==> src/rtl/queue_pkg.sv <==
// Shared sizing helpers and mode enum for the valid/ready queue family.
package queue_pkg;

    typedef enum logic [1:0] {
        Q_NORMAL = 2'd0,
        Q_PIPE   = 2'd1,
        Q_BYPASS = 2'd2
    } queue_mode_e;

    function automatic int ptr_width(input int depth);
        return (depth > 1) ? $clog2(depth) : 1;
    endfunction

    function automatic int cnt_width(input int depth);
        return $clog2(depth + 1);
    endfunction

endpackage

==> src/rtl/queue_wrap_ptr.sv <==
// Circular pointer register with explicit wrap at DEPTH-1, so any depth works.
module queue_wrap_ptr
    import queue_pkg::*;
#(
    parameter int DEPTH = 16
) (
    input  logic                        clk,
    input  logic                        reset,
    input  logic                        clr,
    input  logic                        inc,
    output logic [ptr_width(DEPTH)-1:0] ptr
);

    localparam int PW = ptr_width(DEPTH);

    logic [PW-1:0] ptr_q;
    logic [PW-1:0] ptr_d;

    always_comb begin
        ptr_d = ptr_q;
        if (clr) begin
            ptr_d = '0;
        end else if (inc) begin
            ptr_d = (ptr_q == PW'(DEPTH - 1)) ? '0 : ptr_q + PW'(1);
        end
    end

    always_ff @(posedge clk or posedge reset) begin
        if (reset) begin
            ptr_q <= '0;
        end else begin
            ptr_q <= ptr_d;
        end
    end

    assign ptr = ptr_q;

endmodule

==> src/rtl/flow_queue.sv <==
// Parametrised valid/ready FIFO with optional pipe and bypass modes,
// synchronous flush, occupancy count and registered almost-full flag.
module flow_queue
    import queue_pkg::*;
#(
    parameter int WIDTH        = 8,
    parameter int DEPTH        = 16,
    parameter int PIPE         = 0,
    parameter int BYPASS       = 0,
    parameter int AFULL_THRESH = DEPTH - 2
) (
    input  logic                        clk,
    input  logic                        reset,
    input  logic                        clear,
    input  logic [WIDTH-1:0]            recv_msg,
    input  logic                        recv_val,
    output logic                        recv_rdy,
    output logic [WIDTH-1:0]            send_msg,
    output logic                        send_val,
    input  logic                        send_rdy,
    output logic [cnt_width(DEPTH)-1:0] count,
    output logic                        almost_full
);

    localparam int PW = ptr_width(DEPTH);
    localparam int CW = cnt_width(DEPTH);
    localparam bit PIPE_EN   = (PIPE != 0);
    localparam bit BYPASS_EN = (BYPASS != 0);

    logic [WIDTH-1:0] mem [DEPTH];
    logic [PW-1:0]    head;
    logic [PW-1:0]    tail;
    logic [CW-1:0]    count_q;
    logic [CW-1:0]    count_d;
    logic             almost_full_q;
    logic             almost_full_d;
    logic             empty;
    logic             full;
    logic             enq;
    logic             deq;
    logic             bypass_xfer;
    logic             wr_en;
    logic             head_inc;

    assign empty    = (count_q == '0);
    assign full     = (count_q == CW'(DEPTH));
    assign recv_rdy = !clear && (!full || (PIPE_EN && send_rdy));
    assign send_val = !clear && (!empty || (BYPASS_EN && recv_val));
    assign send_msg = (BYPASS_EN && empty) ? recv_msg : mem[head];

    assign enq = recv_val && recv_rdy;
    assign deq = send_val && send_rdy;

    // A bypassed message never touches storage or the pointers.
    assign bypass_xfer = BYPASS_EN && empty && enq && deq;
    assign wr_en       = enq && !bypass_xfer;
    assign head_inc    = deq && !bypass_xfer;

    always_comb begin
        count_d = count_q;
        if (clear) begin
            count_d = '0;
        end else if (wr_en && !head_inc) begin
            count_d = count_q + CW'(1);
        end else if (head_inc && !wr_en) begin
            count_d = count_q - CW'(1);
        end
        almost_full_d = (int'(count_d) >= AFULL_THRESH);
    end

    always_ff @(posedge clk or posedge reset) begin
        if (reset) begin
            count_q       <= '0;
            almost_full_q <= 1'b0;
        end else begin
            count_q       <= count_d;
            almost_full_q <= almost_full_d;
        end
    end

    always_ff @(posedge clk) begin
        if (wr_en) begin
            mem[tail] <= recv_msg;
        end
    end

    queue_wrap_ptr #(.DEPTH(DEPTH)) u_head_ptr (
        .clk   (clk),
        .reset (reset),
        .clr   (clear),
        .inc   (head_inc),
        .ptr   (head)
    );

    queue_wrap_ptr #(.DEPTH(DEPTH)) u_tail_ptr (
        .clk   (clk),
        .reset (reset),
        .clr   (clear),
        .inc   (wr_en),
        .ptr   (tail)
    );

    assign count       = count_q;
    assign almost_full = almost_full_q;

endmodule

==> config.mk <==
export PLATFORM = ihp-sg13g2
export DESIGN_NAME = flow_queue
export DESIGN_NICKNAME = d
export VERILOG_FILES = /design/src/rtl/queue_pkg.sv /design/src/rtl/queue_wrap_ptr.sv /design/src/rtl/flow_queue.sv
export SDC_FILE = /design/constraint.sdc
export NUM_CORES = 1
export LEC_CHECK = 0
export ABC_AREA = 1
export BUFFER_PORTS_ARGS = -buffer_cell sg13g2_buf_4
export CAP_MARGIN = 30
export CORE_MARGIN = 20
export CORE_UTILIZATION = 55
export DETAILED_ROUTE_END_ITERATION = 8
export PLACE_DENSITY = 0.75
export SLEW_MARGIN = 25
export SYNTH_ARGS = -nofsm -noshare
export SYNTH_HDL_FRONTEND = slang
export SYNTH_SLANG_ARGS = --single-unit
==> constraint.sdc <==
create_clock -name clk -period 1 [get_ports clk]
set_input_delay 0.05 -clock clk [delete_from_list [all_inputs] [get_ports clk]]
set_output_delay 0.05 -clock clk [all_outputs]
set_load 0.005 [all_outputs]
Yosys cells after proc, flatten, opt, wreduce, memory -nomap -nowiden
Memories as Yosys holds them, arrays and structs flattened.
Cells that the tools add are included.
{"block": "totals", "ff_bits": 14, "latch_bits": 0, "mem_bits_rw": 128, "romBits": 0, "in_bits": 13, "out_inout_bits": 16, "memories": 1}
{"name": "mem", "depth": 16, "word_bits": 8, "rd": 1, "rd_clocked_by_memory_dff": 0, "write_ports": 1, "line": "flow_queue.sv:30", "source": "logic [WIDTH-1:0] mem [DEPTH];"}
{"block": "classes", "n_addsub": 4, "n_mul": 0, "div": 0, "magnitude_cmp": 1, "eq_ne": 3, "shift": 0, "muxes": 11, "bitwise_logic": 0, "n_reduce_logical": 14}
{"cell": "4-bit 2-to-1 mux", "n": 6}
{"cell": "5-bit 2-to-1 mux", "n": 3}
{"cell": "4-bit by 1-bit adder with 4-bit output (second input constant)", "n": 2}
{"cell": "4-bit == test (second input constant)", "n": 2}
{"cell": "1-bit logical AND", "n": 6}
{"cell": "5-bit by 1-bit adder with 5-bit output (second input constant)", "n": 1}
{"cell": "5-bit == test (second input constant)", "n": 1}
{"cell": "5-bit by 4-bit >= comparator with 1-bit output (second input constant)", "n": 1}
{"cell": "1-bit logical NOT", "n": 5}
{"cell": "5-bit logical NOT", "n": 1}
{"cell": "5-bit by 1-bit subtractor with 5-bit output (second input constant)", "n": 1}
{"cell": "2-bit nonzero test", "n": 2}
{"cell": "1-bit 2-to-1 mux", "n": 2}

Longest topological paths before layout
Gate-level depths: netlist of the first run.
{"block": "depth", "word_depth": 10, "depth_mapped": 13, "ltp_nobuf": 13}

Modules after synthesis
From an unflattened synthesis of the first run, not the netlist that was laid out.
{"block": "unflattened", "hier_cells": 827, "hier_area_um2": 12963.8}
{"module": "flow_queue", "n_inst": 1, "cells_per_inst": 785, "area_per_inst_um2": 12277.9}
{"module": "queue_wrap_ptr", "n_inst": 2, "cells_per_inst": 21, "area_per_inst_um2": 342.9}

Worst setup path before layout of the first run
OpenSTA, ideal clock, no wires.
{"block": "synth_timing", "kind": "flip-flop to flip-flop", "from": "register count_q[0], in the netlist count[0]", "to": "memory mem[15][0]", "arrival_time_ns": 1.005, "required_ns": 0.872, "slack_ns": -0.133, "stages_incl_launch_ff": 9, "synth_period_minus_slack_ns": 1.133, "path_cell_list": "dfrbpq_1 > nor2_2 > nand3_1 > nand3_1 > buf_4 > nor3_2 > nand2_2 > buf_4 > o21ai_1"}
{"block": "synth_between", "elab_chain_len": 6}
{"item": "start, declared", "line": "flow_queue.sv:33", "source": "logic [CW-1:0] count_q;"}
{"item": "start signal, assigned", "line": "flow_queue.sv:76", "source": "count_q <= count_d;"}
{"item": "5-bit == test", "line": "flow_queue.sv:46", "source": "assign full = (count_q == CW'(DEPTH));"}
{"item": "1-bit logical NOT", "line": "flow_queue.sv:47", "source": "assign recv_rdy = !clear && (!full || (PIPE_EN && send_rdy));"}
{"item": "1-bit logical AND", "line": "flow_queue.sv:47"}
{"item": "1-bit logical AND", "line": "flow_queue.sv:51", "source": "assign enq = recv_val && recv_rdy;"}
{"item": "1-bit 2-to-1 mux", "line": "flow_queue.sv:82", "source": "if (wr_en) begin"}
{"item": "1-bit 2-to-1 mux (implied by the code)", "line": "flow_queue.sv:83", "source": "mem[tail] <= recv_msg;"}
{"item": "end, declared", "line": "flow_queue.sv:30"}
Every way passes these cells.

Worst setup path after layout of the first run
{"block": "layout_timing", "from": "register u_head_ptr.ptr_q[1], in the netlist u_head_ptr.ptr[1]", "to": "output port send_msg[1]"}
{"block": "layout_between", "elab_chain_len": 1}
{"item": "start, declared", "line": "queue_wrap_ptr.sv:16", "source": "logic [PW-1:0] ptr_q;"}
{"item": "start signal, assigned", "line": "queue_wrap_ptr.sv:32", "source": "ptr_q <= ptr_d;"}
{"item": "memory read 16 x 8 bit"}
{"item": "end, declared", "line": "flow_queue.sv:18", "source": "output logic [WIDTH-1:0] send_msg,"}
Every way passes these cells.

==> results.toml, run 1 <==
[status]
status = "finished, violations left"
violations = "max-fanout violations, negative setup slack"

[global_route]
grt_pass1_wl_um = 43410
grt_max_degree = 17
grt_overflow = 0
antenna_found_initial = 0
grt_pass1_vias = 6478
grt_usage = 0.1043

[route]
first_iter_violations = 483
first_pass_iters = 5
avgRoutedWirePerCell_um = 26.59
via_count = 6820
wl_metal4_um = 2238
postRouteAntennaNets = 0
wl_um = 30130
drc = 0
wl_metal3_um = 11990
wl_metal2_um = 15810
routed_via_density = 6.019

[final_layout]
fillers = 695
num_antenna_cells = 0
instances_no_fill = 1133
drive_gt1_frac = 0.2948
fin_util = 0.8365
syn2layout_area_growth_pct = 45.62
layout.nets = 1134

[place]
dp_cells = 1033
place.gp.congestion = 0.4708
portBuffers = 28
dp.final_hpwl_um = 19410
dp_slack_ns = -0.2462

[synthesis]
synth_top_cell_area_share = 0.5647
ys_seq_area_frac = 0.5647
ys_warn_count = 1
netlist_instances = 776
synth_top_area_cell = "dfrbpq_1"
synth_area_leaders = "dfrbpq_1, o21ai_1, nand2_1"
netlist_area_mm2 = 0.01232
synth-seq-cells = 142
synth_flop_cell = "dfrbpq_1"
synth_cell_type_count = 27
syn-mean-instance-area_um2 = 15.87

[timing]
period_needed_ns = 1.620
max-slew-margin-rel = 0.8974
setup_tns_ns = -32.66
finClkSkew_ns = 0.005413
max_freq_mhz = 617.5
rsz0062_at_grt = "yes"
hold_ws_ns = 0.04739
slew_violations = 0
finalHoldViolCount = 0
period_share = 1.620
final-setup-viol-count = 150
worstMarginPinSlew_ns = 0.2572
setup_ws_ns = -0.6195
fanout_violations = 1

[worst_setup_path]
required_ns = 0.95
cp_top_family = "simple AND/OR/NAND/NOR gates"
critPathMaxStageDelay_ns = 0.22
path_buf_inv = 4
cp-end-kind = "output port"
crit_slowest_cell = "dfrbpq_2"
arrival_ns = 1.57
start_kind = "flop"
critPathKind = "reg2out"
cp_max_fo = 8
worstPathCellList = "buf_1 -> nand2_2 -> buf_8 -> buf_16 -> o21ai_1 -> nor4_2 -> nor3_2 -> nor2_2 -> buf_4"

[clocking]
clk_latency_ns = 0.37
cts_root_buf = "buf_8"
cts_made_buffers = 49
ctsLongestPathBuffers = 3
cts_tree = "built"
htreeDepth = 5
clock_sinks = 142
clkTransAtPathRegs_ns = 0.03

[pwr]
p_leak_nw = 396.2
vdd.ir_drop.worst_v = 0.03697
powerDensity_mw_per_mm2 = 1115
p_int_mw = 15.51
comb_power_share = 0.200
p_sw_mw = 4.502
p_seq_frac = 0.458
clkPwrFrac = 0.342
switching_share = 0.2250

[floorplan]
io_pins = 29
die_h_um = 189.7
rows = 38
start_util = 0.5745
nWellTaps = 0
dieWidth_um = 189.7
dieArea_mm2 = 0.03597
core_area_mm2 = 0.02144

[run]
maxCapViolations = 0

[min_path]
hold_class = "in2async"
repair_timing:
| item | CTS | global route |
|---|---|---|
| pin swaps | 22 | 44 |
| endpoints found under the hold margin | 25 | 0 |
| cloned | 0 | 0 |
| setup endpoints to repair | 149 | 152 |
| gates resized for setup | 92 | 109 |
| setup buffers | 22 | 17 |
| hold buffers | 7 | 0 |
per-layer routing:
metal	vias up	GRT usage	share of wire
Metal1	3272	-	-
Metal4	12	0.008179	0.074
Metal2	3181	0.2672	0.52
Metal3	355	0.1556	0.40
Metal5	-	0	0.0030
cell usage after synthesis (6+ instances only):
| cell | instances |
|---|---|
| nor2b_1 | 6 |
| nor4_1 | 19 |
| buf_2 | 7 |
| inv_1 | 52 |
| nand2_2 | 18 |
| nand3_1 | 16 |
| nand2_1 | 149 |
| buf_4 | 18 |
| buf_1 | 21 |
| nor2_2 | 7 |
| o21ai_1 | 170 |
| nor3_1 | 16 |
| nor2_1 | 75 |
| dfrbpq_1 | 142 |
| a21oi_1 | 35 |
cells in the final DEF, fill, tap and decap left out:
master / Yosys / routed
o21ai_1: 170 / 170
dfrbpq_1: 142 / 136
tiehi: 1 / 128
nand2_1: 149 / 101
buf_8: 0 / 87
buf_1: 21 / 73
nand2_2: 18 / 66
nor2_1: 75 / 59
inv_1: 52 / 56
buf_4: 18 / 42
buf_2: 7 / 33
a21oi_1: 35 / 26
nor2_2: 7 / 23
buf_16: 0 / 20
nand3_1: 16 / 16
nor4_2: 0 / 16
nor3_2: 4 / 15
a21oi_2: 0 / 9
inv_2: 2 / 8
dlygate4sd3_1: 0 / 7
dfrbpq_2: 0 / 6
inv_4: 1 / 5
nor3_1: 16 / 5
nand2b_1: 5 / 5
nor2b_1: 6 / 4
nor2b_2: 2 / 4
nor4_1: 19 / 3
a221oi_1: 3 / 3
a22oi_1: 2 / 2
a21o_1: 2 / 2
nand3b_1: 1 / 1
nand4_1: 1 / 1
or2_1: 1 / 1
path summary, 6_finish.rpt:
check / start / endpoint / slack, ns / cells past startpoint
max reg2reg: count[2]$_DFF_PP0_ / almost_full$_DFF_PP0_ / -0.31 / 14
min: reset / count[2]$_DFF_PP0_ / 0.05 / 2
max: u_head_ptr.ptr[1]$_DFFE_PP0P_ / send_msg[1] / -0.62 / 9
max in group asynchronous: reset / u_tail_ptr.ptr[1]$_DFFE_PP0P_ / 0.74 / 3
min reg2reg: mem[0][0]$_DFFE_PP_ / mem[0][0]$_DFFE_PP_ / 0.28 / 2
min in group clk: recv_val / u_tail_ptr.ptr[2]$_DFFE_PP0P_ / 0.07 / 5
state kept, by name (all words and copies together), names as in the netlist:
name,cells
mem,128
count,5
u_head_ptr.ptr,4
u_tail_ptr.ptr,4
almost_full,1
worst register-to-register path: stages, from the launching register on:
cell and delay [ns]:
dfrbpq_2 0.18, nor2_2 0.08, buf_2 0.10, nand3_1 0.14, nand2_2 0.06, nor2b_2 0.06, nor2_2 0.14, inv_2 0.06
nand2_2 0.05, nand2_2 0.06, nand2_2 0.04, nand2_2 0.05, nor2_2 0.08, nand2_2 0.06, nand2_2 0.03
power groups by stage:
stage | sequential [mW] | combinational [mW] | clock [mW]
global placement | 9.13 | 2.94 | 0
CTS | 9.12 | 3.46 | 6.85
finish | 9.17 | 4.00 | 6.83
global route | 9.22 | 4.33 | 7.12
detailed placement | 9.16 | 3.01 | 0
floorplan | 9.05 | 1.67 | 0
through the flow:
| stage | power (mW) | area, µm² |
|---|---|---|
| floorplan | 10.71 | 13260 |
| global placement | 12.07 | 14740 |
| detailed placement | 12.18 | 14740 |
| CTS | 19.43 | 17200 |
| global route | 20.68 | 17940 |
| finish | 20.01 | 17940 |
kinds of logic (layout without fill, tap and decap cells):
kind of cell / Yosys count / after routing / synth area share
flip-flops: 142 / 142 / 0.5647
buffers and inverters: 101 / 331 / 0.06378
AND/OR/NAND/NOR: 320 / 320 / 0.2126
AO/OA/AOI/OAI: 212 / 212 / 0.1583
other: 1 / 128 / 0.0005892
final cells by class:
cell class	instances	area, µm²	share of cell area
Clock buffer	49	1504	0.08386
Clock inverter	14	76.20	0.004248
Inverter	55	341.1	0.01902
Multi-Input combinational cell	532	5111	0.2849
Sequential cell	142	6967	0.3884
Tie cell	128	929.0	0.05179
Timing Repair Buffer	213	3008	0.1677
No activity file was read; power rests on OpenSTA's default activity.
==> run 2, diff against run 1 <==
--- a/config.mk
+++ b/config.mk
@@ -6,12 +6,14 @@
 export NUM_CORES = 1
 export LEC_CHECK = 0
 export ABC_AREA = 1
+export ABC_CLOCK_PERIOD_IN_PS = 1000
 export BUFFER_PORTS_ARGS = -buffer_cell sg13g2_buf_4
 export CAP_MARGIN = 30
 export CORE_MARGIN = 20
 export CORE_UTILIZATION = 55
 export DETAILED_ROUTE_END_ITERATION = 8
 export PLACE_DENSITY = 0.75
+export SKIP_LAST_GASP = 1
 export SLEW_MARGIN = 25
 export SYNTH_ARGS = -nofsm -noshare
 export SYNTH_HDL_FRONTEND = slang
==> run 2 against run 1 <==
  * The flow still finishes with violations (max-fanout violations, negative setup slack)
  * Power down 0.56%
  * Combinational power down 3%
  * Critical path depth unchanged
  * Cell count about the same
  * Largest power group unchanged
  * Via count about the same
  * Clock power about the same
  * Register-to-register slack worse by 0.02 ns
  * Die area unchanged
  * Highest routed layer unchanged
  * Count of clock-buffer cells in the layout unchanged
  * Setup slack better by 0.096 ns
==> results.toml, run 2 (synthesis gave the netlist of run 1 again) <==
[clocking]
ctsLongestPathBuffers = 3
cts_tree = "built"
clock_sinks = 142
clkTransAtPathRegs_ns = 0.03
cts_root_buf = "buf_8"
htreeDepth = 5
cts_made_buffers = 49
clk_latency_ns = 0.37

[pwr]
p_int_mw = 15.42
clkPwrFrac = 0.345
p_seq_frac = 0.460
comb_power_share = 0.195
switching_share = 0.2247
vdd.ir_drop.worst_v = 0.03306
power_mw = 19.90
powerDensity_mw_per_mm2 = 1112
p_sw_mw = 4.472
p_leak_nw = 396.7

[global_route]
grt_max_degree = 17
grt_pass1_vias = 6483
use_metal3 = 0.1558
grt-busiest-layer = "Metal2"
grt_overflow = 0
grtUsagemetal2 = 0.2673
use_metal4 = 0.007188
antenna_found_initial = 0
grt_usage = 0.1041
grt_pass1_wl_um = 43340

[final_layout]
seq_area_mm2 = 0.006967
layout.nets = 1135
layout_commonest_cell = "o21ai_1"
multi_input_area_mm2 = 0.005073
instances_no_fill = 1134
fillers = 709
drive_gt1_frac = 0.2875
syn2layout_area_growth_pct = 45.21
regMostFlops = "mem"
largest_reg_flops = 128
final_area_mm2 = 0.01789
final_cell_mix = "o21ai_1, dfrbpq_1, tiehi"
num_antenna_cells = 0
fin_util = 0.8342

[floorplan]
start_util = 0.5745
nWellTaps = 0
io_pins = 29
core_area_mm2 = 0.02144
dieArea_mm2 = 0.03597
dieWidth_um = 189.7
die_h_um = 189.7
rows = 38

[worst_setup_path]
cp_max_fo = 8
crit_slowest_cell = "dfrbpq_2"
ff2ff_path_depth = 11
cp-endpoint = "send_msg[1]"
critPathMaxStageDelay_ns = 0.21
rr_endpoint = "almost_full$_DFF_PP0_"
required_ns = 0.95
startpoint = "u_head_ptr.ptr[1]$_DFFE_PP0P_"
critPathKind = "reg2out"
reg2reg_setup_slack_ns = -0.33
start_kind = "flop"
arrival_ns = 1.47
r2r-start = "count[2]$_DFF_PP0_"
worstPathCellList = "buf_1 -> nand2_2 -> buf_8 -> buf_16 -> o21ai_1 -> nor4_2 -> nor3_2 -> nor2_2 -> buf_4"
cp-end-kind = "output port"

[place]
dp.final_hpwl_um = 19410
dp_cells = 1033
dp_slack_ns = -0.2462
placed_cell_area_mm2 = 0.01474
portBuffers = 28
place.gp.congestion = 0.4708

[timing]
final-setup-viol-count = 150
setup_tns_ns = -33.69
fanout_violations = 1
setup_ws_ns = -0.5237
worstMarginPinSlew_ns = 0.2680
finalHoldViolCount = 0
max_freq_mhz = 656.3
finClkSkew_ns = 0.007377
slew_violations = 0
hold_ws_ns = 0.04897
period_share = 1.524
max-slew-margin-rel = 0.8931
period_needed_ns = 1.524
rsz0062_at_grt = "yes"

[route]
routed_via_density = 6.011
first_iter_violations = 526
first_pass_iters = 4
avgRoutedWirePerCell_um = 26.72
drc = 0
via_count = 6817
postRouteAntennaNets = 0
wl_um = 30300

[status]
status = "finished, violations left"
violations = "max-fanout violations, negative setup slack"

[min_path]
hold_class = "in2async"

[run]
maxCapViolations = 0
[run 2: cell count changes in the layout (fill, tap and decap cells not counted), sizes merged]
cell,delta
buf,+1
[run 2: routing by layer]
layer   vias up  wire, µm
Metal4        2      2507
Metal5        -         2
Metal3      374     12110
Metal1     3269         -
Metal2     3172     15680
[run 2: what timing repair did]
action,in CTS,in global routing
endpoints found under the setup margin,149,152
hold buffers,7,0
resized for setup,90,98
endpoints found under the hold margin,25,0
pin swaps,21,35
setup buffers,22,19
gates cloned,0,0
[run 2: critical path: cells and delay by family, from the launching register on]
| kind | cells | cell delay (ns) |
|---|---|---|
| simple gates | 4 | 0.37 |
| buf+inv | 4 | 0.38 |
| flops | 1 | 0.21 |
| compound gates | 1 | 0.15 |
[run 2: cell type report]
class	count	area share
clock buffer	49	0.08409
clock inverter	14	0.004260
inverter	55	0.01887
multi-input combinational	532	0.2836
sequential	142	0.3895
tie	128	0.05194
timing repair buffer	214	0.1677
[run 2: power by group through the flow]
stage | registers, mW | clock network [mW] | logic [mW]
finish | 9.15 | 6.86 | 3.89
global route | 9.20 | 7.16 | 4.22
CTS | 9.12 | 6.85 | 3.44
detailed placement | 9.16 | 0 | 3.01
global placement | 9.13 | 0 | 2.94
floorplan | 9.05 | 0 | 1.67
[run 2: worst min path at each step]
stage,startpoint,slack (ns),cells past startpoint,end
CTS,reset,0.02,2,count[2]$_DFF_PP0_
finish,reset,0.05,2,count[4]$_DFF_PP0_
detailed placement,almost_full$_DFF_PP0_,0.28,1,almost_full
global placement,almost_full$_DFF_PP0_,0.28,1,almost_full
floorplan,almost_full$_DFF_PP0_,0.21,0,almost_full
global route,reset,0.03,2,count[2]$_DFF_PP0_
==> run 3, diff against run 2 <==
--- a/config.mk
+++ b/config.mk
@@ -6,13 +6,15 @@
 export NUM_CORES = 1
 export LEC_CHECK = 0
 export ABC_AREA = 1
-export ABC_CLOCK_PERIOD_IN_PS = 1000
+export ABC_CLOCK_PERIOD_IN_PS = 1200
 export BUFFER_PORTS_ARGS = -buffer_cell sg13g2_buf_4
 export CAP_MARGIN = 30
 export CORE_MARGIN = 20
 export CORE_UTILIZATION = 55
+export CTS_CLUSTER_DIAMETER = 120
 export DETAILED_ROUTE_END_ITERATION = 8
 export PLACE_DENSITY = 0.75
+export SETUP_SLACK_MARGIN = 0.02
 export SKIP_LAST_GASP = 1
 export SLEW_MARGIN = 25
 export SYNTH_ARGS = -nofsm -noshare
==> constraint.sdc (replaced) <==
create_clock -name clk -period 1.2 [get_ports clk]
set_input_delay 0.06 -clock clk [delete_from_list [all_inputs] [get_ports clk]]
set_output_delay 0.06 -clock clk [all_outputs]
set_load 0.005 [all_outputs]
==> run 3 against run 2 <==
  * The run still ends with max-fanout violations, negative setup slack unresolved
  * Die area unchanged
  * Sequential share of layout area rose by 0.67 points
  * Highest routed layer unchanged
  * Sequential cell count unchanged
==> results.toml, run 3 (synthesis gave the netlist of run 1 again) <==
[global_route]
grt_pass1_wl_um = 42380
antenna_found_initial = 0
grt_overflow = 0
grt_pass1_vias = 6403
grt_max_degree = 17
grt_usage = 0.1022

[floorplan]
rows = 38
dieWidth_um = 189.7
die_h_um = 189.7
core_area_mm2 = 0.02144
io_pins = 29
start_util = 0.5745
dieArea_mm2 = 0.03597
nWellTaps = 0

[pwr]
powerDensity_mw_per_mm2 = 946.0
p_leak_nw = 413.3
vdd.ir_drop.worst_v = 0.01253

[clocking]
clkTransAtPathRegs_ns = 0.03
clk_latency_ns = 0.37
ctsLongestPathBuffers = 3
htreeDepth = 5
cts_made_buffers = 49
cts_root_buf = "buf_8"
cts_tree = "built"
clock_sinks = 142

[timing]
max_freq_mhz = 643.1
fanout_violations = 1
period_needed_ns = 1.555
max-slew-margin-rel = 0.9054
rsz0062_at_grt = "yes"
finClkSkew_ns = 0.01019
slew_violations = 0
finalHoldViolCount = 0
worstMarginPinSlew_ns = 0.2371
setup_ws_ns = -0.3550
final-setup-viol-count = 87
period_share = 1.296

[worst_setup_path]
start_kind = "flop"
arrival_ns = 1.49
cp-end-kind = "output port"
critPathKind = "reg2out"
cp_max_fo = 7
required_ns = 1.14

[final_layout]
syn2layout_area_growth_pct = 42.76
num_antenna_cells = 0
drive_gt1_frac = 0.2558
instances_no_fill = 1114
final_area_mm2 = 0.01759
final_cell_mix = "o21ai_1, dfrbpq_1, tiehi"
fillers = 702
layout_commonest_cell = "o21ai_1"
layout.nets = 1115
largest_reg_flops = 128
regMostFlops = "mem"

[route]
postRouteAntennaNets = 0
avgRoutedWirePerCell_um = 27.80
routed_via_density = 6.216
drc = 0
via_count = 6925
first_iter_violations = 517
first_pass_iters = 5
wl_um = 30970

[place]
place.gp.congestion = 0.4789
portBuffers = 28
dp.final_hpwl_um = 18940
dp_cells = 996
placed_cell_area_mm2 = 0.01420

[min_path]
hold_class = "in2async"

[status]
violations = "max-fanout violations, negative setup slack"
status = "finished, violations left"

[run]
maxCapViolations = 0
## run 3: changes by cell type in the layout (fill, tap and decap cells not counted), sizes merged
cell	change
buf	-20
## run 3: worst paths after layout
kind	from	endpoint	slack, ns	cells past startpoint
min in group clk	recv_msg[0]	mem[10][0]$_DFFE_PP_	0.05	3
worst min register to register	mem[1][7]$_DFFE_PP_	mem[1][7]$_DFFE_PP_	0.28	2
worst min-delay path	reset	count[3]$_DFF_PP0_	0.05	2
worst max-delay path	u_head_ptr.ptr[0]$_DFFE_PP0P_	send_msg[6]	-0.35	10
worst max register to register	count[0]$_DFF_PP0_	mem[11][3]$_DFFE_PP_	-0.09	9
max in group asynchronous	reset	u_head_ptr.ptr[0]$_DFFE_PP0P_	0.94	3
## run 3: what timing repair did
item                                    CTS  global route
endpoints found under the setup margin  116           141
setup buffers                            26            25
resized for setup                       104            91
hold buffers                              7             0
endpoints found under the hold margin    28             0
cloned                                    0             0
pin swaps                                34            23
## run 3: worst max-delay path, stage by stage (launching register included)
cell      delay [ns]
dfrbpq_2        0.21
buf_8           0.09
nor2_2          0.10
inv_4           0.09
buf_8           0.09
a21oi_2         0.06
o21ai_1         0.06
nand3_1         0.09
nor2_2          0.05
a22oi_1         0.14
buf_4           0.15
## run 3: area by class of cell
cell class                 instances  area, µm²  share of cell area
clock buffer                      49       1504             0.08553
timing repair buffer             194       2762              0.1570
clock inverter                    14      76.20            0.004333
sequential                       142       6967              0.3962
tie                              128      929.0             0.05283
inverter                          55      330.2             0.01878
multi-input combinational        532       5017              0.2853
## run 3: where the power goes
group	internal (mW)	switching (mW)
registers	7.34	0.298
clock network	3.98	1.78
logic	1.46	1.77
total	12.8	3.85
## run 3: metrics by stage
step                power (mW)    util  setup TNS [ns]  hold slack [ns]  setup slack [ns]
floorplan                8.924       -               0           0.2151           0.06701
global placement         9.930  0.6625         -0.8436           0.2400           -0.1255
detailed placement       10.02  0.6625          -2.400           0.2350           -0.1720
CTS                      16.13  0.7822          -2.061          0.01457           -0.2511
global route             17.14  0.8201          -14.01          0.02511           -0.4361
finish                   16.64  0.8201          -4.565          0.04502           -0.3550
## run 3: per-layer routing
| layer | track usage | routed length (µm) | vias up | share of wire |
|---|---|---|---|---|
| Metal3 | 0.1584 | 12530 | 414 | 0.40 |
| Metal4 | 0.004090 | 2529 | 8 | 0.082 |
| Metal2 | 0.2583 | 15820 | 3263 | 0.51 |
| Metal5 | 0 | 83 | - | 0.0027 |
| Metal1 | - | - | 3240 | - |
